$ cat config.mk
export PLATFORM = ihp-sg13g2
export DESIGN_NAME = pri_arb
export DESIGN_NICKNAME = d
export VERILOG_FILES = /design/src/rtl/pri_pkg.sv /design/src/rtl/pri_find.sv /design/src/rtl/pri_arb.sv
export SDC_FILE = /design/constraint.sdc
export NUM_CORES = 1
export LEC_CHECK = 0
export BUFFER_PORTS_ARGS = -buffer_cell sg13g2_buf_4
export CAP_MARGIN = 20
export CORE_MARGIN = 24
export CORE_UTILIZATION = 25
export CTS_CLUSTER_DIAMETER = 60
export DETAILED_ROUTE_END_ITERATION = 10
export GPL_ROUTABILITY_DRIVEN = 0
export HOLD_SLACK_MARGIN = 0.12
export SETUP_SLACK_MARGIN = 0.4
export SYNTH_ARGS = -nofsm -noshare
export SYNTH_HDL_FRONTEND = slang
export SYNTH_SLANG_ARGS = --single-unit
$ cat constraint.sdc
create_clock -name i_clk -period 5.4 [get_ports i_clk]
set_input_delay 0.27 -clock i_clk [delete_from_list [all_inputs] [get_ports i_clk]]
set_output_delay 0.27 -clock i_clk [all_outputs]
set_load 0.05 [all_outputs]
$ cat src/rtl/pri_pkg.sv
// Shared types and constants for the priority / round-robin arbiter.
package pri_pkg;

    typedef enum logic {
        IDLE  = 1'b0,
        GRANT = 1'b1
    } state_t;

    localparam logic MODE_FIXED = 1'b0;
    localparam logic MODE_RR    = 1'b1;

endpackage : pri_pkg

$ cat src/rtl/pri_find.sv
// Combinational search: scan downward from start (wrapping N-1..0), first set request wins.
module pri_find #(
    parameter int unsigned N = 16,
    parameter int unsigned W = $clog2(N)
) (
    input  logic [N-1:0] req,
    input  logic [W-1:0] start,
    output logic         found_c,
    output logic [N-1:0] onehot_c,
    output logic [W-1:0] idx_c
);

    logic [W-1:0] pos;

    // Walk from lowest to highest priority so the last hit is the winner.
    always_comb begin
        found_c  = 1'b0;
        idx_c    = '0;
        pos      = '0;
        for (int k = int'(N) - 1; k >= 0; k--) begin
            pos = W'((int'(start) + int'(N) - k) % int'(N));
            if (req[pos]) begin
                found_c = 1'b1;
                idx_c   = pos;
            end
        end
        onehot_c = found_c ? (N'(1) << idx_c) : '0;
    end

endmodule : pri_find

$ cat src/rtl/pri_arb.sv
// Fixed-priority / round-robin arbiter holding one grant until the grantee signals done.
module pri_arb
    import pri_pkg::*;
#(
    parameter int unsigned N = 16,
    parameter int unsigned W = $clog2(N)
) (
    input  logic         i_clk,
    input  logic         i_rst,
    input  logic [N-1:0] i_req,
    input  logic         i_mode,
    input  logic         i_done,
    output logic         o_busy,
    output logic [N-1:0] o_grant,
    output logic [W-1:0] o_gidx,
    output logic         o_found
);

    localparam logic [W-1:0] TOP_IDX = W'(N - 1);

    state_t       state;
    logic [W-1:0] ptr;
    logic [W-1:0] start_c;
    logic         hit_c;
    logic [N-1:0] hit_onehot_c;
    logic [W-1:0] hit_idx_c;

    // Round-robin starts just below the last grantee; ptr = 0 wraps to the top.
    always_comb begin
        start_c = TOP_IDX;
        if (i_mode == MODE_RR && ptr != '0) begin
            start_c = ptr - W'(1);
        end
    end

    pri_find #(
        .N (N),
        .W (W)
    ) u_find (
        .req      (i_req),
        .start    (start_c),
        .found_c  (hit_c),
        .onehot_c (hit_onehot_c),
        .idx_c    (hit_idx_c)
    );

    always_ff @(posedge i_clk) begin
        if (i_rst) begin
            state   <= IDLE;
            ptr     <= '0;
            o_busy  <= 1'b0;
            o_grant <= '0;
            o_gidx  <= '0;
            o_found <= 1'b0;
        end else begin
            o_found <= |i_req;
            unique case (state)
                IDLE: begin
                    if (hit_c) begin
                        state   <= GRANT;
                        ptr     <= hit_idx_c;
                        o_busy  <= 1'b1;
                        o_grant <= hit_onehot_c;
                        o_gidx  <= hit_idx_c;
                    end
                end
                GRANT: begin
                    if (i_done) begin
                        state   <= IDLE;
                        o_busy  <= 1'b0;
                        o_grant <= '0;
                        o_gidx  <= '0;
                    end
                end
                default: begin
                    state <= IDLE;
                end
            endcase
        end
    end

endmodule : pri_arb

==> metrics.txt, run 1 <==
status finished, final reports clean; Yosys cell types 37; top cells by area, synth dfrbpq_1 (17%), mux2_1 (9.4%), mux4_1 (7.4%); final setup fails 0; nets 674; CP required 5400 ps; unrepaired setup endpoints after global routing false; CTS H-tree depth 2; drt total wl 19600 um; die width 224 um; DR iter-0 viols 324; Peak Freq 0.292 GHz; top cell type's share of synthesized area 17.1%; Ports 42; Slew @ Worst Pin 551 ps; post-place instance area 8020 um^2; headroom to the max-slew limit 78.0%; pins over their slew limit 0; clock sink count 27; Power Density 228 nW/um^2; synthesized flop and latch total 27; post-DP HPWL 16100 um; Peak VDD IR 3300 uV; highest fanout seen on the critical path 8; worst path cell trace buf_1 > buf_1 > buf_1 > buf_1 > nand2_2 > buf_1 > o21ai_1 > o21ai_1 > a221oi_1 > mux2_1 > nor2b_1 > nand4_1 > o21ai_1 > nor2b_2 > buf_1 > nand2_2 > o21ai_1; Post-CTS Setup Bufs 0; sequential area share after synthesis 17.1%; post-route cell area 8140 um^2; Vias 4629; slowest CP cell a221oi_1; Cell Rows 45; Fin Clk Skew 0.757 ps; share of cells above drive strength 1 10.1%; max-fanout violation count 0; Syn-to-layout area delta 4.98%; Routed Antenna Nets 0; Tapcells 0; Root Driver buf_8; mean post-synth cell area 12.9 um^2; CP Launch Type flop; drt wl/cell 30.0 um; commonest non-fill, non-tap cell in the layout o21ai_1; pin count of the biggest net entering global routing 9; Die Height 224 um; Total Neg Setup Slack 0 ps; Synth Instances 599; leakage power 1380 nW; MaxCap Viol Count 0; CTS buffer count 5; CTS tree done; wire length on Metal4 1060 um; initial antenna violation count 0; CP Class reg2reg; number of global-route vias before repair 4589; arrival time worst endpoint 3420 ps; post-layout min period 3420 ps; GRT Overall Usage 5.07%; Final Hold Vio Count 0; antenna cells 0; synthesized cell area 7760 um^2; CTS Hold Buffers Added 0; global-route wire length before repair 30500 um; Starting Density 26.0%; cell taking the most area after synthesis dfrbpq_1; yosys warns 1; Max stage delay on crit path 310 ps; most frequent cells in the layout o21ai_1 (54), nor2_1 (53), buf_1 (47), a21oi_1 (45); Crit path top cell by count buf_1; DR vias/cell 7.09; Setup WS post-layout 1980 ps; Clock Tree Buf Depth 2; DRC 0; setup slack at placement 2030 ps; port bufs 41; top_reg_cell synth dfrbpq_1; Metal3 wire length 8990 um; fin crit share 63.4%; Die Area 50200 um^2; Metal2 wire length 9510 um; clock-pin slew on the worst setup and hold paths 30 ps; drt pass-1 iters 5; worst hold-check path type reg2reg; Core ar. 29900 um^2; global route overflow 0; # resized after CTS 0; worst-skew pair later-pin latency 140 ps; CP Capture Type flop
==> synth_stat cells, drive strengths merged, types with 12 or more instances <==
library cell  number
buf               66
nand2             56
nor2              55
o21ai             54
a21oi             45
mux2              40
dfrbpq            27
inv               24
nor2b             21
a221oi            20
nand3             20
and2              19
or2               19
a22oi             17
nand2b            17
nor3              17
mux4              15
nand3b            15
a21o              12
==> logic make-up after synthesis <==
kind of cell / Yosys count / synth area share, %
AND/OR/NAND/NOR: 271 / 32.4
AO/OA/AOI/OAI: 148 / 19.7
buffers and inverters: 90 / 12.8
multiplexers: 55 / 16.7
flip-flops: 27 / 17.1
XOR/XNOR: 7 / 1.31
other: 1 / 0.0936
==> power breakdown <==
| part | internal, mW | total, mW | switching, mW |
|---|---|---|---|
| Combinational | 0.548 | 1.38 | 0.828 |
| Sequential | 0.340 | 0.364 | 0.0241 |
| Clock | 0.0689 | 0.114 | 0.0442 |
==> metrics by stage <==
step	util (%)	instances	hold slack, ps	power (mW)
finish	27.2	653	286	1.85
global route	27.2	653	289	1.99
CTS	27.2	653	282	1.84
detailed placement	26.8	647	282	1.72
global placement	26.8	647	280	1.72
floorplan	-	625	343	1.49
==> worst paths after layout <==
| check | endpoint | cells after the start | slack [ps] | from |
|---|---|---|---|---|
| setup / recovery | o_grant[6]$_SDFFE_PP0P_ | 17 | 1980 | ptr[1]$_SDFFE_PP0P_ |
| hold / removal | o_grant[7]$_SDFFE_PP0P_ | 2 | 290 | o_grant[7]$_SDFFE_PP0P_ |
| setup reg to reg | o_grant[6]$_SDFFE_PP0P_ | 17 | 1980 | ptr[1]$_SDFFE_PP0P_ |
| hold reg to reg | o_grant[7]$_SDFFE_PP0P_ | 2 | 290 | o_grant[7]$_SDFFE_PP0P_ |
==> metal layers <==
layer   vias to the layer above  global-route usage, %  share of wire (%)
Metal4                        4                  0.103                5.4
Metal1                     2236                      -                  -
Metal5                        -                      0              0.072
Metal2                     2191                   12.4                 49
Metal3                      198                   8.24                 46
==> layout make-up <==
cell class	instances	area [um^2]
Inverter	24	131
Sequential cell	27	1320
Tie cell	27	196
Clock inverter	1	5.44
Multi-Input combinational cell	481	5430
Fill cell	2112	21700
Clock buffer	5	118
Timing Repair Buffer	88	936
==> critical path, delay by kind of cell (launching register included) <==
kind	cells	cell delay, ps
buf+inv	6	1110
compound gates	5	880
simple gates	5	770
mux	1	270
flops	1	230
==> registers in the layout, summed over array words and instances (netlist names) <==
register / count
state: 1
o_gidx: 4
o_busy: 1
ptr: 4
o_grant: 16
o_found: 1
Power figures use the tool's default switching activity.
==> run 2: changes to the inputs <==
Clock period 5.4 ns to 3 ns, I/O delays scaled along.
==> run 2 against run 1 <==
  * Sequential power increased by 83%
  * Total power grew 98%
  * Die area unchanged
  * Critical endpoint is now o_grant[3]$_SDFFE_PP0P_
==> metrics.txt, run 2 (synthesis gave the netlist of run 1 again) <==
Final Hold Vio Count 0; max-fanout violation count 0; worst path cell trace buf_8 > or3_1 > and3_1 > buf_2 > nor4_1 > nor4_1 > and3_1 > nand4_1 > a21oi_1 > nor4_2 > o21ai_1 > buf_1 > nand2_2 > o21ai_1; Cell Rows 45; CTS tree done; Routed Antenna Nets 0; Power Density 413 nW/um^2; unrepaired setup endpoints after global routing false; slowest CP cell nor4_1; headroom to the max-slew limit 86.4%; pin count of the biggest net entering global routing 9; initial antenna violation count 0; clock sink count 27; leakage power 1340 nW; Peak VDD IR 4770 uV; post-layout min period 2530 ps; Die Height 224 um; highest fanout seen on the critical path 8; die width 224 um; Clock Tree Buf Depth 2; Clock Power Share 5.8%; buffers and inverters on the worst path 3; CTS buffer count 5; CP Capture Type flop; arrival time worst endpoint 2550 ps; Fin Clk Skew 3.07 ps; clock-pin slew on the worst setup and hold paths 30 ps; CP Class reg2reg; Core ar. 29900 um^2; DR vias/cell 6.64; Max stage delay on crit path 330 ps; most frequent cells in the layout buf_1 (78), o21ai_1 (54), nor2_1 (49), buf_4 (47), a21oi_1 (43); CTS H-tree depth 2; Layout fillers 2080; number of global-route vias before repair 4596; port bufs 41; worst hold slack 166 ps; Sw Pwr 1.71 mW; global route overflow 0; Int Pwr 1.95 mW; CP required 3010 ps; combinational fraction of design power 76.1%; max FFs per register 16; Vias 4791; Biggest register o_grant; worst hold-check path type in2reg; worst-skew pair later-pin latency 150 ps; Tapcells 0; Ports 42; Root Driver buf_8; drt pass-1 iters 5; antenna cells 0; Worst path top cell family by delay simple AND/OR/NAND/NOR gates; Syn-to-layout area delta 14.4%; drt wl/cell 28.6 um; status finished, final reports clean; MaxCap Viol Count 0; final setup fails 0; DR iter-0 viols 288; CP Launch Type flop; multi-input logic area 5520 um^2; global-route wire length before repair 31100 um; Top Registers o_grant: 16 flops, o_gidx: 4 flops, ptr: 4 flops; post-DP HPWL 16800 um; drt total wl 20600 um; Starting Density 26.0%; FF/Latch Area 1330 um^2; Slew @ Worst Pin 340 ps; Peak Freq 0.395 GHz; fin crit share 84.4%; commonest non-fill, non-tap cell in the layout buf_1; pins over their slew limit 0; Reg power frac 18.2%; GRT Overall Usage 5.24%; Total Neg Setup Slack 0 ps; Die Area 50200 um^2; share of cells above drive strength 1 17.1%; DRC 0; nets 742; sw frac 46.7%
[run 2: final cells by class]
class                           instances  area share [%]
Multi-Input combinational cell        481            62.2
Tie cell                               27            2.21
Inverter                               24            1.47
Clock inverter                          1          0.0614
Timing Repair Buffer                  156            17.7
Sequential cell                        27            15.0
Clock buffer                            5            1.33
[run 2: routing by layer]
metal   routed length [um]  track usage (%)  vias up
Metal5                   0                0        -
Metal4                1070                0        0
Metal3                9200             8.28      207
Metal2               10400             13.2     2210
Metal1                   -                -     2374
[run 2: path summary, 6_finish.rpt]
kind / end / slack [ps] / depth (start not counted) / from
setup / recovery: o_grant[3]$_SDFFE_PP0P_ / 470 / 14 / ptr[1]$_SDFFE_PP0P_
hold / removal: o_busy$_SDFFE_PP0P_ / 170 / 2 / i_rst
setup reg to reg: o_grant[3]$_SDFFE_PP0P_ / 470 / 14 / ptr[1]$_SDFFE_PP0P_
hold reg to reg: o_grant[0]$_SDFFE_PP0P_ / 290 / 2 / o_grant[0]$_SDFFE_PP0P_
[run 2: power by group through the flow]
stage | sequential (mW) | clock (mW) | combinational [mW]
after floorplan | 0.752 | 0 | 1.93
after global placement | 0.670 | 0 | 2.48
after detailed placement | 0.671 | 0 | 2.49
after CTS | 0.669 | 0.218 | 2.55
after global routing | 0.675 | 0.228 | 3.02
final | 0.666 | 0.212 | 2.79
[run 2: stage by stage]
| step | util (%) | power [mW] | instance area (um^2) | worst slack, ps | cells |
|---|---|---|---|---|---|
| finish | 29.7 | 3.67 | 8870 | 468 | 721 |
| global route | 29.7 | 3.92 | 8870 | 385 | 721 |
| detailed placement | 27.4 | 3.16 | 8200 | 162 | 667 |
| global placement | 27.4 | 3.15 | 8200 | 203 | 667 |
| CTS | 28.3 | 3.43 | 8450 | 429 | 685 |
| floorplan | - | 2.69 | 7950 | 794 | 625 |
[run 2: repair_timing]
| item | CTS | global route |
|---|---|---|
| pin swaps | 7 | 24 |
| endpoints found under the setup margin | 24 | 24 |
| gates resized for setup | 8 | 30 |
| hold endpoints to repair | 0 | 0 |
| hold buffers | 0 | 0 |
| setup buffers | 12 | 36 |
==> run 3: changes to the inputs <==
Clock period 3 ns to 2.2 ns, I/O delays scaled along.
==> run 3 against run 2 <==
  * Largest power group unchanged
  * Critical path depth increased by 3
  * Hold slack got worse by 40 ps
  * Global-route usage increased by 0.69 points
  * Wire length up 13%
  * First-iteration DRC count is 42% higher
  * Core utilization up 7.0 points
  * Clock-buffer cell count is 2 higher
  * The run now ends with setup timing unresolved
  * Total power rose by 71%
==> metrics.txt, run 3 (synthesis gave the netlist of run 1 again) <==
combinational fraction of design power 80.9%; Final Hold Vio Count 0; arrival time worst endpoint 2360 ps; Int Pwr 3.54 mW; Core ar. 29900 um^2; Crit path top cell by count o21ai_1; highest fanout seen on the critical path 7; worst-skew pair later-pin latency 150 ps; final setup fails 24; Setup WS post-layout -146 ps; Worst path top cell family by delay simple AND/OR/NAND/NOR gates; unrepaired setup endpoints after global routing true; post-layout min period 2350 ps; fin crit share 107%; CTS tree done; number of global-route vias before repair 5379; Peak Freq 0.426 GHz; drt total wl 23300 um; sw frac 43.4%; Die Area 50200 um^2; MaxCap Viol Count 0; DR iter-0 viols 409; CTS H-tree depth 2; Reg power frac 14.3%; port bufs 41; Routed Antenna Nets 0; Levels on crit path 17; Clock Power Share 4.8%; Sw Pwr 2.71 mW; max FFs per register 16; Biggest register o_grant; DR vias/cell 6.12; Root Driver buf_8; worst hold-check path type in2reg; antenna cells 0; pin count of the biggest net entering global routing 9; nets 918; post-DP HPWL 18900 um; global route overflow 0; failing checks setup timing; headroom to the max-slew limit 88.5%; slowest CP cell mux4_1; Power, Total 6.26 mW; clock-pin slew on the worst setup and hold paths 30 ps; Vias 5502; post-place instance area 9870 um^2; Setup crit start ptr[0]$_SDFFE_PP0P_; Setup crit end o_grant[14]$_SDFFE_PP0P_; drt pass-1 iters 4; Peak VDD IR 8580 uV; Cell Rows 45; CTS buffer count 5; CP Class reg2reg; max-fanout violation count 0; worst path cell trace buf_8 > buf_4 > buf_8 > mux2_1 > o21ai_1 > nor2_1 > mux4_1 > buf_4 > nor3_2 > and4_1 > nand4_1 > buf_2 > o21ai_1 > nor2b_2 > buf_2 > nand2_2 > o21ai_1; clock sink count 27; Final Core Density 36.7%; status complete, but fails checks; global-route wire length before repair 35500 um; Max stage delay on crit path 230 ps; Tapcells 0; Die Height 224 um; Starting Density 26.0%; post-route cell area 11000 um^2; CP Capture Type flop; buffers and inverters on the worst path 6; CP Launch Type flop; share of cells above drive strength 1 23.9%; pins over their slew limit 0; Slew @ Worst Pin 288 ps; worst hold slack 126 ps; Syn-to-layout area delta 41.3%; CP required 2210 ps; reg-to-reg endpoint o_grant[14]$_SDFFE_PP0P_; GRT Overall Usage 5.93%; die width 224 um; Fin Clk Skew 2.14 ps; DRC 0; initial antenna violation count 0; commonest non-fill, non-tap cell in the layout buf_1; leakage power 1250 nW; reg-to-reg setup timing slack -150 ps; Top Registers o_grant: 16 flops, o_gidx: 4 flops, ptr: 4 flops; Ports 42; Power Density 571 nW/um^2; Clock Tree Buf Depth 2; worst r2r src ptr[0]$_SDFFE_PP0P_; most frequent cells in the layout buf_1 (196), o21ai_1 (54), buf_4 (53), buf_2 (53), nor2_1 (51); drt wl/cell 25.9 um; Worst R2R Path Depth 17
[run 3: cell types whose count changed in the layout (fill, tap and decap cells not counted), moves of 4 or more]
cell     delta
buf_4       +6
nor4_1      -4
buf_1     +118
nand2_1     -6
nand2_2     +6
a21oi_1    -12
buf_8      +25
a21oi_2    +12
buf_2      +25
nor4_2      +4
[run 3: per-stage QoR]
step / instances / setup slack (ps) / setup TNS (ps)
5_1_grt: 899 / -273 / -5460
6_report: 899 / -146 / -2360
3_3_place_gp: 835 / -139 / -2360
3_5_place_dp: 836 / -312 / -5650
4_1_cts: 877 / -68.8 / -843
2_1_floorplan: 625 / 53.6 / 0
[run 3: worst min-delay path by stage]
stage	cells past startpoint	endpoint	slack (ps)	from
3_5_place_dp	2	o_found$_SDFF_PP0_	280	i_rst
4_1_cts	2	o_busy$_SDFFE_PP0P_	120	i_rst
5_1_grt	2	o_busy$_SDFFE_PP0P_	130	i_rst
2_1_floorplan	3	state$_SDFF_PP0_	220	i_rst
3_3_place_gp	2	o_found$_SDFF_PP0_	270	i_rst
6_report	2	o_busy$_SDFFE_PP0P_	130	i_rst
[run 3: layout make-up]
class / instances / area [um^2]
clock buffer: 7 / 132
sequential: 27 / 1330
tie: 27 / 196
clock inverter: 1 / 5.44
multi-input combinational: 481 / 5690
timing repair buffer: 332 / 3470
fill: 1987 / 18900
inverter: 24 / 138
[run 3: per-layer routing]
metal | track usage [%] | wire length [um] | vias to the layer above
Metal5 | 0 | 71 | -
Metal4 | 0.181 | 1400 | 11
Metal3 | 9.19 | 9990 | 218
Metal2 | 15.0 | 11800 | 2544
Metal1 | - | - | 2729
[run 3: worst register-to-register path, delay by kind of cell, from the launching register on]
family	cells	stage delay, ps
AND/OR/NAND/NOR	6	690
AO/OA/AOI/OAI	3	340
flip-flops	1	190
multiplexers	2	380
buffers and inverters	6	600
[run 3: what timing repair did]
action                     in CTS  in global routing
hold buffers                    1                  0
pin swaps                      44                 39
gates resized for setup        47                 42
setup buffers                  32                 22
hold endpoints to repair        1                  0
setup endpoints to repair      27                 27
[run 3: power groups by stage]
stage                     Clock, mW  Sequential, mW  Combinational (mW)
after floorplan                   0            1.03                2.73
after global placement            0           0.897                4.26
after detailed placement          0           0.898                4.32
after CTS                     0.308           0.896                4.68
after global routing          0.327           0.906                5.43
final                         0.302           0.894                5.06
